[config.mk]
export PLATFORM = ihp-sg13g2
export DESIGN_NAME = instr_fetch_queue
export DESIGN_NICKNAME = d
export VERILOG_FILES = /design/src/rtl/fetch_pkg.sv /design/src/rtl/fetch_fifo.sv /design/src/rtl/instr_fetch_queue.sv
export SDC_FILE = /design/constraint.sdc
export NUM_CORES = 1
export LEC_CHECK = 0
export ABC_AREA = 1
export BUFFER_PORTS_ARGS = -buffer_cell sg13g2_buf_2
export CAP_MARGIN = 5
export CORE_UTILIZATION = 25
export DETAILED_ROUTE_END_ITERATION = 6
export GPL_ROUTABILITY_DRIVEN = 1
export SETUP_SLACK_MARGIN = 0.5
export SLEW_MARGIN = 20
export SYNTH_ARGS = -nofsm -noshare
export SYNTH_HDL_FRONTEND = slang
export SYNTH_SLANG_ARGS = --single-unit
[constraint.sdc]
create_clock -name clk -period 3.9 [get_ports clk]
set_input_delay 0.39 -clock clk [delete_from_list [all_inputs] [get_ports clk]]
set_output_delay 0.39 -clock clk [all_outputs]
set_load 0.05 [all_outputs]
[src/rtl/fetch_pkg.sv]
// Shared types for the instruction fetch queue: FSM states and the
// queued {instruction word, PC} entry.
package fetch_pkg;

  typedef enum logic [1:0] {
    IDLE  = 2'd0,
    REQ   = 2'd1,
    DRAIN = 2'd2
  } fetch_state_t;

  localparam int WORD_BYTES = 4;

  typedef struct packed {
    logic [31:0] word;
    logic [31:0] pc;
  } fetch_entry_t;

  // Force a byte address onto a word boundary.
  function automatic logic [31:0] word_align(input logic [31:0] addr);
    return {addr[31:2], 2'b00};
  endfunction

endpackage

[src/rtl/fetch_fifo.sv]
// DEPTH-entry synchronous FIFO of fetch entries with flush.
// Pointers and count are reset; the entry storage is not.
module fetch_fifo import fetch_pkg::*; #(
  parameter int DEPTH = 4,
  localparam int PW = $clog2(DEPTH),
  localparam int CW = PW + 1
) (
  input  logic         clk,
  input  logic         reset,
  input  logic         push,
  input  logic         pop,
  input  logic         flush,
  input  fetch_entry_t wdata,
  output fetch_entry_t rdata,
  output logic [CW-1:0] count,
  output logic         empty,
  output logic         full
);

  fetch_entry_t    store [DEPTH];
  logic [PW-1:0]   wr_ptr;
  logic [PW-1:0]   rd_ptr;
  logic            push_ok;
  logic            pop_ok;

  assign empty   = (count == '0);
  assign full    = (count == CW'(DEPTH));
  assign push_ok = push & ~full;
  assign pop_ok  = pop & ~empty;
  assign rdata   = store[rd_ptr];

  // Pointers wrap naturally because DEPTH is a power of two.
  always_ff @(posedge clk or posedge reset) begin
    if (reset) begin
      wr_ptr <= '0;
      rd_ptr <= '0;
      count  <= '0;
    end else if (flush) begin
      wr_ptr <= '0;
      rd_ptr <= '0;
      count  <= '0;
    end else begin
      if (push_ok) wr_ptr <= wr_ptr + 1'b1;
      if (pop_ok)  rd_ptr <= rd_ptr + 1'b1;
      case ({push_ok, pop_ok})
        2'b10:   count <= count + 1'b1;
        2'b01:   count <= count - 1'b1;
        default: count <= count;
      endcase
    end
  end

  always_ff @(posedge clk) begin
    if (push_ok) store[wr_ptr] <= wdata;
  end

endmodule

[src/rtl/instr_fetch_queue.sv]
// Fetch stage: issues word reads over req/ack, queues returned words with
// their PCs, and flushes everything on a datapath redirect.
module instr_fetch_queue import fetch_pkg::*; #(
  parameter int             n        = 32,
  parameter int             DEPTH    = 4,
  parameter logic [n-1:0]   RESET_PC = '0
) (
  input  logic         clk,
  input  logic         reset,
  input  logic         redirect,
  input  logic [n-1:0] redirect_pc,
  input  logic         instr_ready,
  output logic [n-1:0] instr,
  output logic [n-1:0] instr_pc,
  output logic         instr_valid,
  output logic         mem_req,
  output logic [n-1:0] mem_addr,
  input  logic [n-1:0] mem_rdata,
  input  logic         mem_ack
);

  localparam int CW = $clog2(DEPTH) + 1;
  localparam logic [n-1:0] STEP = n'(WORD_BYTES);

  fetch_state_t   state;
  fetch_state_t   state_nxt;
  logic [n-1:0]   fpc;
  logic [n-1:0]   fpc_nxt;
  logic [n-1:0]   addr_nxt;
  logic [n-1:0]   target_pc;
  logic           push;
  logic           pop;
  logic           flush;
  logic           room_after_push;
  logic [CW-1:0]  count;
  logic           empty;
  logic           full;
  fetch_entry_t   head;
  fetch_entry_t   entry_in;

  assign pop       = instr_valid & instr_ready;
  assign target_pc = word_align(redirect_pc);
  assign entry_in  = '{word: mem_rdata, pc: mem_addr};
  // A push with a simultaneous pop never changes the count, so there is
  // room for another fetch; otherwise the pre-push count must leave a slot.
  assign room_after_push = pop | (count < CW'(DEPTH - 1));

  fetch_fifo #(.DEPTH(DEPTH)) u_fifo (
    .clk   (clk),
    .reset (reset),
    .push  (push),
    .pop   (pop),
    .flush (flush),
    .wdata (entry_in),
    .rdata (head),
    .count (count),
    .empty (empty),
    .full  (full)
  );

  always_ff @(posedge clk or posedge reset) begin
    if (reset) state <= IDLE;
    else       state <= state_nxt;
  end

  always_ff @(posedge clk or posedge reset) begin
    if (reset) begin
      fpc      <= RESET_PC;
      mem_addr <= RESET_PC;
    end else begin
      fpc      <= fpc_nxt;
      mem_addr <= addr_nxt;
    end
  end

  always_comb begin
    state_nxt = state;
    fpc_nxt   = fpc;
    addr_nxt  = mem_addr;
    push      = 1'b0;
    flush     = 1'b0;
    case (state)
      IDLE: begin
        if (redirect) begin
          flush   = 1'b1;
          fpc_nxt = target_pc;
        end else if (!full) begin
          state_nxt = REQ;
          addr_nxt  = fpc;
        end
      end
      REQ: begin
        if (redirect) begin
          // Without an ack the request must still be seen through in DRAIN.
          flush     = 1'b1;
          fpc_nxt   = target_pc;
          state_nxt = mem_ack ? IDLE : DRAIN;
        end else if (mem_ack) begin
          push    = 1'b1;
          fpc_nxt = fpc + STEP;
          if (room_after_push) begin
            state_nxt = REQ;
            addr_nxt  = fpc + STEP;
          end else begin
            state_nxt = IDLE;
          end
        end
      end
      DRAIN: begin
        if (redirect) begin
          flush   = 1'b1;
          fpc_nxt = target_pc;
        end
        if (mem_ack) state_nxt = IDLE;
      end
      default: state_nxt = IDLE;
    endcase
  end

  always_comb begin
    mem_req     = (state != IDLE);
    instr_valid = ~empty;
    instr       = empty ? '0 : head.word;
    instr_pc    = empty ? '0 : head.pc;
  end

endmodule

Word-level counts from Yosys, hierarchy flattened. Memory sizes are Yosys's and may differ from the RTL's. Cells that the tools add are included.

Memory bits (read-only): 0. Bits in registers: 73. Input port bits: 69. Bits in latches: 0. Bits in writable memories: 256. Word-level logic and storage cells: 78. Memories: 1. Output and inout port bits: 98.

Equality and inequality tests: 13. Shifts and indexed selects: 0. Multipliers: 0. Bitwise logic cells: 6. Multiplexer cells: 33. Add/subtract/negate cells: 5. Order comparisons: 1. Reductions and logical operators: 13. Divide/modulo/power cells: 0.

Memories: u_fifo.store (depth 4, width 64, read ports 1, clocked after memory_dff 0, write ports 1, RTL line fetch_fifo.sv:20) `fetch_entry_t store [DEPTH];`.

Operator list (count): 32-bit two-way mux (10); 32-bit one-hot mux with 2 select lines (2); 32-bit by 3-bit adder with 32-bit output (second input constant) (1); 2-bit two-way mux (10); 2-bit inequality test (second input constant) (6); 2-bit nonzero test (5); 1-bit two-way mux (8); 2-bit one-hot mux with 3 select lines (1); 3-bit one-hot mux with 2 select lines (1); 6-bit AND reduction (1); 2-bit by 1-bit adder with 2-bit output (second input constant) (2); 2-bit by 1-bit equality test with 1-bit output (second input constant) (2); 2-bit equality test (second input constant) (2); 4-bit AND reduction (1); 3-bit by 1-bit adder with 3-bit output (second input constant) (1); 1-bit bitwise AND (3); 3-bit equality test (second input constant) (1); 3-bit logical NOT (1); 3-bit by 2-bit < comparator with 1-bit output (second input constant) (1); 3-bit two-way mux (1); 3-bit inequality test (second input constant) (1); 3-bit AND reduction (1); 3-bit nonzero test (1); 3-bit OR reduction (1); 6 further kinds (7).

Logic depth before layout (Yosys ltp). Gate-level depths: netlist (run 1).

Word-level depth: 8. Gate-level depth with buffers: 19. Depth with buffers taken out: 17.

By module. Synthesis (run 1) repeated with hierarchy kept, for this count alone.

Cells, all modules: 1828. Area total of the unflattened synthesis: 29051.0 um^2.

Modules (own cells, without submodules): fetch_fifo (area an instance 22164.1 um^2, instances 1, cells each 1317); instr_fetch_queue (area an instance 6886.9 um^2, instances 1, cells each 511).

Worst setup path before layout (run 1). OpenSTA, ideal clock, no wires.

Path type: register to register. From: register fpc[3]. To: register fpc[30]. Clock period less this slack: 2.447 ns. Setup time: 0.121 ns. Cell stages (with the launch flop): 18. Path buffers: 2. Arrival: 2.326 ns. Setup slack: 1.453 ns. Data required time: 3.779 ns. Cell sequence: dfrbpq_1 nand2_2 nor3_2 nand4_1 buf_4 nor3_2 nand4_1 nor3_2 nand4_1 nor3_2 nand3_1 buf_4 nor3_2 nand3_1 nor3_2 xnor2_1 nand2_2 a21oi_2.

Longest elaborated chain between the ends: 4.

Ends and longest elaborated chain: start, declared (RTL line instr_fetch_queue.sv:27) `logic [n-1:0] fpc;`; start signal, assigned (RTL line instr_fetch_queue.sv:71) `fpc <= fpc_nxt;`; 32-bit by 3-bit adder with 32-bit output (RTL line instr_fetch_queue.sv:100) `fpc_nxt = fpc + STEP;`; 32-bit two-way mux (RTL line instr_fetch_queue.sv:98) `end else if (mem_ack) begin`; 32-bit two-way mux (RTL line instr_fetch_queue.sv:93) `if (redirect) begin`; 32-bit one-hot mux with 2 select lines (RTL line instr_fetch_queue.sv:82) `case (state)`.

No other way between the ends. The select of a mux whose other input is x is not followed. A chain may end at the register's enable or synchronous reset.

Final worst setup path (run 1).
From: register fpc[3]. To: register mem_addr[30].

Longest elaborated chain between the ends: 5.

Ends and longest elaborated chain: 32-bit by 3-bit adder with 32-bit output (RTL line instr_fetch_queue.sv:103) `addr_nxt = fpc + STEP;`; 32-bit two-way mux (RTL line instr_fetch_queue.sv:101) `if (room_after_push) begin`; 32-bit two-way mux (RTL line instr_fetch_queue.sv:98); 32-bit two-way mux (RTL line instr_fetch_queue.sv:93); 32-bit one-hot mux with 2 select lines (RTL line instr_fetch_queue.sv:82); end signal, assigned (RTL line instr_fetch_queue.sv:72) `mem_addr <= addr_nxt;`; end, declared (RTL line instr_fetch_queue.sv:17) `output logic [n-1:0] mem_addr,`.

No other way between the ends. The select of a mux whose other input is x is not followed.

==> results of run 1 <==
cell usage after synthesis:
cell | count | area [µm²]
nand3b_1 | 1 | 12.7
inv_1 | 187 | 1020
o21ai_1 | 396 | 3590
a22oi_1 | 14 | 152
nor2b_1 | 7 | 63.5
dfrbpq_1 | 317 | 15500
a21oi_1 | 193 | 1750
a21o_1 | 4 | 50.8
nand3_1 | 76 | 689
nand4_1 | 4 | 43.5
a21oi_2 | 1 | 14.5
nor2_1 | 30 | 218
xnor2_1 | 16 | 232
nor3_2 | 6 | 98.0
nand2_2 | 3 | 32.7
tielo | 1 | 7.26
inv_2 | 3 | 21.8
nand2b_1 | 135 | 1220
buf_2 | 7 | 63.5
buf_4 | 2 | 29.0
buf_1 | 126 | 914
nor3_1 | 6 | 54.4
nand2_1 | 281 | 2040
tiehi | 1 | 7.26
power by group through the flow:
stage	combinational [µW]	sequential, µW	clock [µW]
after floorplan	2510	6090	0
after global placement	3940	5970	0
after detailed placement	3970	5980	0
after CTS	3980	5950	2880
after global routing	4350	6010	3000
final	3910	5940	2840
routing by layer:
layer	track usage [%]	up-vias	routed length (µm)
Metal3	10.2	111	28700
Metal2	12.0	5698	28800
Metal4	0.0216	2	562
Metal1	-	7022	-
Metal5	0	-	5
flip-flops by register name (all words and copies together) (netlist names):
signal and count:
u_fifo.count 3, mem_addr 30, u_fifo.rd_ptr 2, u_fifo.wr_ptr 2
u_fifo.store 248, fpc 30, state 2
repair_timing:
| action | in CTS | in global routing |
|---|---|---|
| setup buffers | 0 | 5 |
| endpoints found under the hold margin | 0 | 0 |
| setup endpoints to repair | 0 | 10 |
worst max-delay path by stage:
stage	start	to	cells after the start
5_1_grt	fpc[2]$_DFFE_PP0P_	mem_addr[31]$_DFFE_PP0P_	19
6_report	fpc[3]$_DFFE_PP0P_	mem_addr[30]$_DFFE_PP0P_	17
3_5_place_dp	fpc[2]$_DFFE_PP0P_	fpc[31]$_DFFE_PP0P_	17
3_3_place_gp	fpc[3]$_DFFE_PP0P_	fpc[31]$_DFFE_PP0P_	17
2_1_floorplan	fpc[3]$_DFFE_PP0P_	fpc[30]$_DFFE_PP0P_	17
4_1_cts	fpc[2]$_DFFE_PP0P_	mem_addr[30]$_DFFE_PP0P_	15
area by class of cell:
cell class | instances | area [µm²] | area share [%]
clock buffers | 50 | 2250 | 6.64
multi-input cells | 1173 | 10300 | 30.3
inverters | 190 | 1040 | 3.07
flip-flops and latches | 317 | 15500 | 45.9
repair buffers | 362 | 2940 | 8.68
tie cells | 252 | 1830 | 5.40
cell families after synthesis:
family                 count (synthesis)  share of synthesized area [%]
buffers and inverters                325                           7.35
AO/OA/AOI/OAI                        608                           20.0
flip-flops                           317                           55.7
other                                  2                         0.0521
AND/OR/NAND/NOR                      549                           16.1
XOR/XNOR                              16                          0.834
placed cells by master, fill, tap and decap left out, drive strengths merged, types with 7 or more instances in the layout:
master / n
buf: 412
o21ai: 396
dfrbpq: 317
nand2: 284
tiehi: 248
a21oi: 194
inv: 190
nand2b: 135
nand3: 76
nor2: 30
xnor2: 16
a22oi: 14
nor3: 12
nor2b: 7
through the flow:
step | setup slack [ns] | utilization [%] | hold WS (ns) | cells
floorplan | 1.45 | - | 0.266 | 2067
detailed placement | 0.667 | 28.8 | 0.279 | 2289
CTS | 0.667 | 30.9 | 0.207 | 2339
global placement | 0.762 | 28.8 | 0.274 | 2289
finish | 0.889 | 30.9 | 0.262 | 2344
global route | 0.603 | 30.9 | 0.211 | 2344
worst register-to-register path: cells and delay by family (launching register included):
| kind | cells | stage delay, ns |
|---|---|---|
| and+or+nand+nor | 13 | 2.21 |
| buffers and inverters | 2 | 0.24 |
| AOI/OAI and AO/OA | 1 | 0.11 |
| DFF | 1 | 0.20 |
| xor gates and xnor gates | 1 | 0.14 |
==> impl_results.md, run 1 <==
* Die W at 369 µm
* Final Max Slew Viols at 0
* Internal power at 8630 µW
* Overflow after GRT at 0
* Fillers at 7322
* Core Area at 110000 µm²
* Worst Path Buf+Inv at 2
* WHS Endpoint: state[1]$_DFFE_PP0P_
* Routed Antenna Nets at 0
* Cell area after synthesis at 27900 µm²
* Minimum clock period at 3.01 ns
* Hold_buf cts at 0
* Pins over their fanout limit at 0
* Net Sw Power at 4050 µW
* ANT cells at 0
* WL final at 58000 µm
* PortBufs at 160
* Root buffer cell: buf_16
* Reg clk slew, reported paths at 0.03 ns
* Part of the Yosys area used for sequential elements at 55.7%
* Number of well taps at 0
* Largest net degree at the start of global routing at 9
* Total GRT Usage at 5.52%
* Clock Latency Late Sink at 0.28 ns
* Slowest-stage cell, CP: nand4_1
* Fmax at 332 MHz
* Required time worst endpoint at 4.05 ns
* I/O pins at 167
* Worst VDD drop at 4.63 mV
* Period utilization at 77.2%
* Area of placed instances at 31600 µm²
* Antenna violations before repair at 0
* DRT iter0 DRCs at 514
* Power Total at 12700 µW
* Worst EP arrival at 3.16 ns
* Nets at 2414
* Final setup vio count at 0
* CP endpoint kind: register
* Clock Sinks at 317
* Site row count at 87
* RSZ-0062 raised after global routing: false
* Drt pass-1 iters at 4
* Seq pwr share at 46.8%
* PwrDens at 375 nW/µm²
* Area grow syn2layout at 21.5%
* Clock buffer depth at 3
* Worst Max-Slew Pin Slew at 0.495 ns
* Worst setup SP type: register
* Final count of hold timing violations at 0
* Setup CP Type: reg2reg
* HP Class: in2reg
* Fin area at 33900 µm²
* MaxCap Viol Count at 0
* Worst Min Path Start: mem_ack
* Initial Util at 25.4%
* DR vias at 12800
* CTS HTree Levels at 3
* DR DRC count at 0
* Synth Register Bits at 317
* CTS tree: done
* Clk pwr share at 22.4%
* Vias in the first global route at 13400
* PostCTS Resize Cnt at 0
* CP peak stage delay at 0.25 ns
* Status: completed
* Mean Syn Cell Area at 15.3 µm²
* Worst path most repeated cell: nor3_2
* Comb power frac at 30.8%
* DP HPWL at 45300 µm
* Share of cells above drive strength 1 at 9.85%
* Yosys warning count at 1
* CP Cell Sequence: nand2_2 > nor3_2 > nand4_1 > buf_2 > nor3_2 > nand4_1 > buf_2 > nor3_2 > nand4_1 > nor3_2 > nand3_1 > nor3_2 > nand3_1 > nor3_2 > xnor2_1 > o21ai_1 > nand2_1
* CP delay by family, top: simple AND/OR/NAND/NOR gates
* Sw frac at 32.0%
* Inserted Clock Buffers at 49
* RePlAce Congestion at 0.514
* Die area at 136000 µm²
* Count of different cell masters after synthesis at 24
* FF-to-FF setup slack at 0.89 ns
* Reg-to-reg endpoint: mem_addr[30]$_DFFE_PP0P_
* Setup clock skew after layout at 0.00931 ns
* TNS Setup at 0 ns
* DR WL/cell at 24.8 µm
* Vias/cell at 5.47
* Worst flop-to-flop path startpoint: fpc[3]$_DFFE_PP0P_
* First-pass GRT wire length at 89100 µm
* Leakage at 4.88 µW
* Chip Height at 369 µm
* Hold depth at 2
* R2R depth at 17
* Relative slew slack at 80.3%
* Synth Instances at 1817
* Crit-path max FO at 5
Note: power is estimated with default switching activity, not from simulation.
==> run 2: changes to the inputs <==
Settings changed: ABC_AREA 1 to 0.
Clock period 3.9 ns to 3.15 ns, I/O delays scaled along.
==> run 2 against run 1 <==
  * Core utilization fell by 0.99 points
  * Register-to-register slack improved by 0.27 ns
  * Clock-buffer cell count fell by 1
  * Combinational power fell by 65%
  * Flip-flop and latch count did not move
  * Via count fell by 21%
  * Die area rose by 0.50%
  * Non-clock buffer count fell by 70
  * Critical endpoint is now instr[4]
  * Largest cell class unchanged
  * Highest routed layer unchanged
==> impl_results.md, run 2 <==
* Vias/cell at 6.03 (+10%)
* Fmax at 459 MHz
* Antenna violations before repair at 1 (+1)
* Largest regs: u_fifo.store x248, fpc x30, mem_addr x30
* Reg-to-reg endpoint: u_fifo.store[3][43]$_DFFE_PP_
* Most common library cell in the layout ignoring fill and taps: dfrbpq_1
* Die W at 370 µm (+0.25%)
* Required time worst endpoint at 2.83 ns (-1.22 ns)
* Part of the Yosys area used for sequential elements at 55.4% (-0.31 points)
* DP HPWL at 43800 µm (-3.3%)
* Synth Flop Type: dfrbpq_1
* Leakage at 5.07 µW (+3.7%)
* Share of cells above drive strength 1 at 13.2% (+3.3 points)
* R2R depth at 7 (-10)
* Root buffer cell: buf_16
* Cell area after synthesis at 28000 µm² (+0.55%)
* DP Worst Slack at 1.07 ns (+0.398 ns)
* Final setup vio count at 0 (unchanged)
* DR WL/cell at 34.1 µm (+38%)
* TNS Setup at 0 ns (unchanged)
* Metal2 wire length at 29200 µm (+1.5%)
* DRT iter0 DRCs at 529 (+2.9%)
* Inserted Clock Buffers at 49 (unchanged)
* Area grow syn2layout at 18.7%
* Worst EP arrival at 1.86 ns (-1.30 ns)
* PostCTS Resize Cnt at 0 (unchanged)
* Worst setup SP type: register
* CTS tree: done
* Hold_buf cts at 0 (unchanged)
* Number of well taps at 0 (unchanged)
* Hold depth at 2 (unchanged)
* Commonest cells after routing, fill and taps aside: dfrbpq_1 (317), mux2_1 (248), tiehi (248), buf_2 (163), buf_1 (127)
* HP Class: in2reg
* Pins over their fanout limit at 0 (unchanged)
* Fillers at 7178 (-2.0%)
* Synth top cells by count: dfrbpq_1 (317), mux2_1 (248), nor2b_1 (67), mux4_1 (62), o21ai_1 (61)
* RePlAce Congestion at 0.503 (-2.2%)
* Count of different cell masters after synthesis at 35 (+46%)
* Clock Latency Late Sink at 0.28 ns (about the same)
* Synth area leaders: dfrbpq_1 (55%), mux2_1 (16%), mux4_1 (8.4%)
* Clock Sinks at 317 (unchanged)
* CTS HTree Levels at 3 (unchanged)
* Wire length on Metal4 at 666 µm (+19%)
* Yosys warning count at 1 (unchanged)
* Power Total at 11500 µW (-9.5%)
* Routed Antenna Nets at 0 (unchanged)
* Synth Register Bits at 317 (unchanged)
* CP endpoint kind: primary output
* MaxCap Viol Count at 0 (unchanged)
* Placed cells at 1628 (-29%)
* Relative slew slack at 79.3% (-0.94 points)
* Top cell type's share of synthesized area at 55.4% (-0.31 points)
* Final Max Slew Viols at 0 (unchanged)
* DR vias at 10100 (-21%)
* Final count of hold timing violations at 0 (unchanged)
* DR DRC count at 0 (unchanged)
* Chip Height at 370 µm (+0.25%)
* Die area at 137000 µm² (+0.50%)
* Crit-path max FO at 8 (+3)
* Worst Slack Setup Final at 0.972 ns (+0.0828 ns)
* Overflow after GRT at 0 (unchanged)
* ANT cells at 0 (unchanged)
* WL final at 57200 µm (-1.4%)
* Minimum clock period at 2.18 ns
* Reg clk slew, reported paths at 0.02 ns (about the same)
* Site row count at 88 (+1.1%)
* Final std cells w/o fill at 1679 (-28%)
* Period utilization at 69.2%
* Count leader, synth: dfrbpq_1
* Clock buffer depth at 3 (unchanged)
* Initial Util at 25.2% (-0.22 points)
* FF/Latch Area at 15500 µm² (unchanged)
* PwrDens at 345 nW/µm² (-7.8%)
* RSZ-0062 raised after global routing: false
* I/O pins at 167 (unchanged)
* Drt pass-1 iters at 4 (unchanged)
* Total GRT Usage at 5.41% (-0.11 points)
* Worst Min Path Start: mem_ack
* First-pass GRT wire length at 85300 µm (-4.2%)
* Setup CP Type: reg2out
* Max reg flops at 248 (unchanged)
* Post-CTS setup buffers at 0 (unchanged)
* Post-synth top area cell: dfrbpq_1
* Worst Max-Slew Pin Slew at 0.518 ns (+0.0235 ns)
* Synth Instances at 1201 (-34%)
* Setup clock skew after layout at 0.00689 ns (-0.00242 ns)
* FF-to-FF setup slack at 1.16 ns (+0.27 ns)
* Worst VDD drop at 3.89 mV (-16%)
* Nets at 1748 (-28%)
* Vias in the first global route at 11100 (-17%)
* Largest Register: u_fifo.store
* Metal3 Wirelength at 27300 µm (-4.7%)
* Mean Syn Cell Area at 23.3 µm² (+52%)
* Core Area at 111000 µm² (+1.4%)
* Multi-input logic area at 11100 µm² (+8.2%)
* Largest net degree at the start of global routing at 9 (unchanged)
* PortBufs at 160 (unchanged)
* Status: completed
* WHS Endpoint: state[1]$_DFFE_PP0P_
* Worst flop-to-flop path startpoint: state[0]$_DFFE_PP0P_
[run 2: power by group]
part           total, µW  internal (µW)  switching, µW
registers           6650           6320            332
clock network       3490           2270           1210
logic               1350            750            598
[run 2: cell type report]
type                    count  share of cell area, %
flip-flops and latches    317                   46.7
multi-input cells         748                   33.4
inverters                  19                  0.311
clock buffers              49                   6.69
clock inverters             2                 0.0382
tie cells                 252                   5.50
repair buffers            292                   7.34
[run 2: cells by family after synthesis]
kind of cell,after synthesis,share of synthesized area [%]
buf+inv,134,4.86
other cells,2,0.0518
flops,317,55.4
mux,310,24.5
xor+xnor,31,1.61
simple gates,297,9.71
compound gates,110,3.84
[run 2: layer usage]
| layer | track usage (%) | up-vias | part of all wire [%] |
|---|---|---|---|
| Metal1 | - | 5351 | - |
| Metal2 | 12.5 | 4634 | 51 |
| Metal3 | 9.37 | 127 | 48 |
| Metal4 | 0.0523 | 4 | 1.2 |
| Metal5 | 0 | - | 0.030 |
[run 2: metrics by stage]
step / hold slack, ns / utilization [%] / instance area, µm²
finish: 0.178 / 29.9 / 33200
global route: 0.142 / 29.9 / 33200
CTS: 0.140 / 29.9 / 33200
detailed placement: 0.309 / 27.9 / 31000
global placement: 0.308 / 27.9 / 31000
floorplan: 0.288 / - / 29800
[run 2: worst max-delay path by stage]
| stage | startpoint | endpoint | slack, ns | cells past startpoint |
|---|---|---|---|---|
| 2_1_floorplan | reset | fpc[10]$_DFFE_PP0P_ | 1.42 | 1 |
| 3_3_place_gp | redirect | u_fifo.store[3][50]$_DFFE_PP_ | 1.10 | 7 |
| 3_5_place_dp | redirect | u_fifo.store[3][43]$_DFFE_PP_ | 1.07 | 7 |
| 4_1_cts | u_fifo.rd_ptr[0]$_DFFE_PP0P_ | instr_pc[24] | 0.78 | 5 |
| 5_1_grt | u_fifo.rd_ptr[0]$_DFFE_PP0P_ | instr[4] | 0.72 | 5 |
| 6_report | u_fifo.rd_ptr[0]$_DFFE_PP0P_ | instr[4] | 0.97 | 5 |
[run 2: critical path, stage by stage, from the launching register on]
cell and delay (ns):
dfrbpq_1 0.36, buf_1 0.34, buf_1 0.35, mux4_1 0.31, nor2b_1 0.08, buf_2 0.14
==> run 3: changes to the inputs <==
Settings changed: ABC_AREA 0 to 1.
Clock period 3.15 ns to 1.78 ns, I/O delays scaled along.
==> run 3 against run 2 <==
  * The run now ends with negative setup slack unresolved
  * Clock power increased by 79%
  * Wire length up 18%
  * Sequential power is 95% higher
  * Final area rose by 34%
  * Flip-flop and latch count unchanged
  * Via count increased by 38%
  * Core utilization rose by 11 points
  * Combinational power rose to 11 times the previous value
  * Global-route usage rose by 0.68 points
  * Hold slack worse by 0.10 ns
  * Sequential share of layout area down 12 points
  * Cell count is 53% higher
==> impl_results.md, run 3 (synthesized netlist as in run 1, its figures left out) <==
* DR vias at 13900 (+38%)
* Die W at 369 µm (-0.25%)
* Worst setup SP type: register
* Period utilization at 126%
* Hold_buf cts at 0 (unchanged)
* DP Worst Slack at -0.383 ns (-1.45 ns)
* Required time worst endpoint at 1.92 ns (-0.91 ns)
* R2R depth at 21 (+14)
* TNS Setup at -8.51 ns (-8.51 ns)
* MaxCap Viol Count at 0 (unchanged)
* Clock Latency Late Sink at 0.28 ns (about the same)
* Grt Metal4 use at 0.0309% (-0.021 points)
* PortBufs at 160 (unchanged)
* Final std cells w/o fill at 2563 (+53%)
* I/O pins at 167 (unchanged)
* Metal2 wire length at 34400 µm (+18%)
* Crit-path max FO at 2 (-6)
* Chip Height at 369 µm (-0.25%)
* Wire length on Metal4 at 928 µm (+39%)
* Worst Slack Setup Final at -0.459 ns (-1.43 ns)
* Critical Path Start: fpc[3]$_DFFE_PP0P_
* Comb power frac at 43.2% (+32 points)
* Fmax at 447 MHz
* Relative slew slack at 90.0% (+11 points)
* RePlAce Congestion at 0.517 (+2.8%)
* First-pass GRT wire length at 97600 µm (+14%)
* Leakage at 4.51 µW (-11%)
* Overflow after GRT at 0 (unchanged)
* Number of well taps at 0 (unchanged)
* Internal power at 23500 µW (+150%)
* Worst EP arrival at 2.38 ns (+0.52 ns)
* Status: finished with violations
* DR WL/cell at 26.3 µm (-23%)
* Final setup vio count at 24 (+24)
* Placed cells at 2360 (+45%)
* DR DRC count at 0 (unchanged)
* Worst VDD drop at 10.1 mV (+160%)
* Site row count at 87 (-1.1%)
* Setup clock skew after layout at 0.00961 ns (+0.00272 ns)
* Setup CP Type: reg2reg
* Routed Antenna Nets at 0 (unchanged)
* Max reg flops at 248 (unchanged)
* Root buffer cell: buf_16
* Final count of hold timing violations at 0 (unchanged)
* Reg-to-reg endpoint: mem_addr[20]$_DFFE_PP0P_
* Critical path endpoint: mem_addr[20]$_DFFE_PP0P_
* Total GRT Usage at 6.09% (+0.68 points)
* Net Sw Power at 10400 µW (+380%)
* GR Util Metal3 at 11.1% (+1.7 points)
* Clock buffer depth at 3 (unchanged)
* Pins over their fanout limit at 0 (unchanged)
* CP endpoint kind: register
* Largest net degree at the start of global routing at 9 (unchanged)
* Inserted Clock Buffers at 49 (unchanged)
* Busiest grt layer: Metal2
* Largest Register: u_fifo.store
* RSZ-0062 raised after global routing: true
* Reg clk slew, reported paths at 0.02 ns (about the same)
* Worst Max-Slew Pin Slew at 0.251 ns (-0.267 ns)
* Worst flop-to-flop path startpoint: fpc[3]$_DFFE_PP0P_
* Clk pwr share at 18.4% (-12 points)
* Hold depth at 2 (unchanged)
* Core Area at 110000 µm² (-1.4%)
* Vias in the first global route at 14000 (+26%)
* Metal3 Wirelength at 32000 µm (+17%)
* Final cell utilization of the core at 40.7% (+11 points)
* Commonest cells after routing, fill and taps aside: o21ai_1 (396), dfrbpq_1 (307), tiehi (248), nand2_1 (222), buf_16 (208)
* Drt pass-1 iters at 4 (unchanged)
* Area grow syn2layout at 59.9%
* Largest regs: u_fifo.store x248, fpc x30, mem_addr x30
* WL final at 67400 µm (+18%)
* Grt Metal2 use at 13.4% (+0.92 points)
* Most common library cell in the layout ignoring fill and taps: o21ai_1
* DRT iter0 DRCs at 620 (+17%)
* Antenna violations before repair at 0 (-1)
* Seq pwr share at 38.4% (-19 points)
* Sw frac at 30.6% (+12 points)
* Fin Hold WS at 0.0760 ns (-0.102 ns)
* HP Class: in2reg
* ANT cells at 0 (unchanged)
* DP HPWL at 47700 µm (+9.0%)
* Nets at 2633 (+51%)
* Final Max Slew Viols at 0 (unchanged)
* Vias/cell at 5.43 (-9.8%)
* FF-to-FF setup slack at -0.46 ns (-1.62 ns)
* Initial Util at 25.4% (+0.22 points)
* Minimum clock period at 2.24 ns
* Failing checks: negative setup slack
* CTS HTree Levels at 3 (unchanged)
* CTS tree: done
* Die area at 136000 µm² (-0.50%)
* Share of cells above drive strength 1 at 27.7% (+15 points)
* Clock Sinks at 317 (unchanged)
* PwrDens at 762 nW/µm² (+120%)
==> run 3: cell count changes in the layout (fill, tap and decap cells not counted), moves of 65 or more <==
| cell | before | now |
|---|---|---|
| inv_1 | 20 | 175 |
| a21oi_2 | 0 | 120 |
| mux2_1 | 248 | 0 |
| buf_16 | 49 | 208 |
| nand2_1 | 55 | 222 |
| o21ai_1 | 61 | 396 |
| nand2b_1 | 5 | 135 |
| buf_8 | 1 | 122 |
| nor2b_1 | 67 | 2 |
==> run 3: per-layer routing <==
metal   vias to the layer above  share of wire (%)
Metal4                        0                1.4
Metal3                      190                 48
Metal1                     7496                  -
Metal2                     6236                 51
Metal5                        -                  0
==> run 3: worst max-delay path: stages (launching register included) <==
cell and delay, ns:
dfrbpq_2 0.18, nand2_2 0.06, nor3_2 0.09, nand4_1 0.16, nor3_2 0.13, nand4_1 0.13
buf_4 0.11, nor3_2 0.09, nand4_1 0.17, buf_1 0.11, buf_1 0.07, buf_1 0.06
buf_1 0.06, buf_1 0.06, buf_1 0.06, buf_1 0.07, buf_1 0.07, buf_2 0.08
o21ai_1 0.09, nor2b_2 0.14, o21ai_1 0.07, o21ai_1 0.04
==> run 3: cell type report <==
| type | count | area [µm²] |
|---|---|---|
| fill | 6470 | 65000 |
| sequential | 317 | 15500 |
| timing repair buffer | 581 | 12600 |
| multi-input combinational | 1173 | 11200 |
| clock buffer | 50 | 2250 |
| tie | 252 | 1830 |
| inverter | 190 | 1120 |
==> run 3: how the worst min path moves through the flow <==
stage | startpoint | end | slack, ns
final | mem_ack | state[1]$_DFFE_PP0P_ | 0.08
after global routing | mem_ack | state[1]$_DFFE_PP0P_ | 0.02
after CTS | mem_ack | state[1]$_DFFE_PP0P_ | 0.02
after detailed placement | u_fifo.store[1][53]$_DFFE_PP_ | u_fifo.store[1][53]$_DFFE_PP_ | 0.28
after global placement | u_fifo.store[0][46]$_DFFE_PP_ | u_fifo.store[0][46]$_DFFE_PP_ | 0.27
after floorplan | mem_ack | state[1]$_DFFE_PP0P_ | 0.23
==> run 3: repair_timing <==
item,4_1_cts,5_1_grt
endpoints found under the setup margin,356,371
resized for setup,575,335
hold endpoints to repair,0,0
setup buffers,79,74
pin swaps,103,82
==> run 3: power groups by stage <==
stage               Sequential, µW  Combinational (µW)  Clock (µW)
finish                       13000               14700        6230
detailed placement           13100                9470           0
global route                 13200               15700        6570
CTS                          13000               13400        6300
floorplan                    13300                5860           0
global placement             13000                9420           0
==> run 3: through the flow <==
step	area (µm²)	total power [µW]
after floorplan	30100	19200
after global placement	32800	22500
after detailed placement	32800	22500
after CTS	40500	32700
after global routing	44500	35400
final	44500	33900
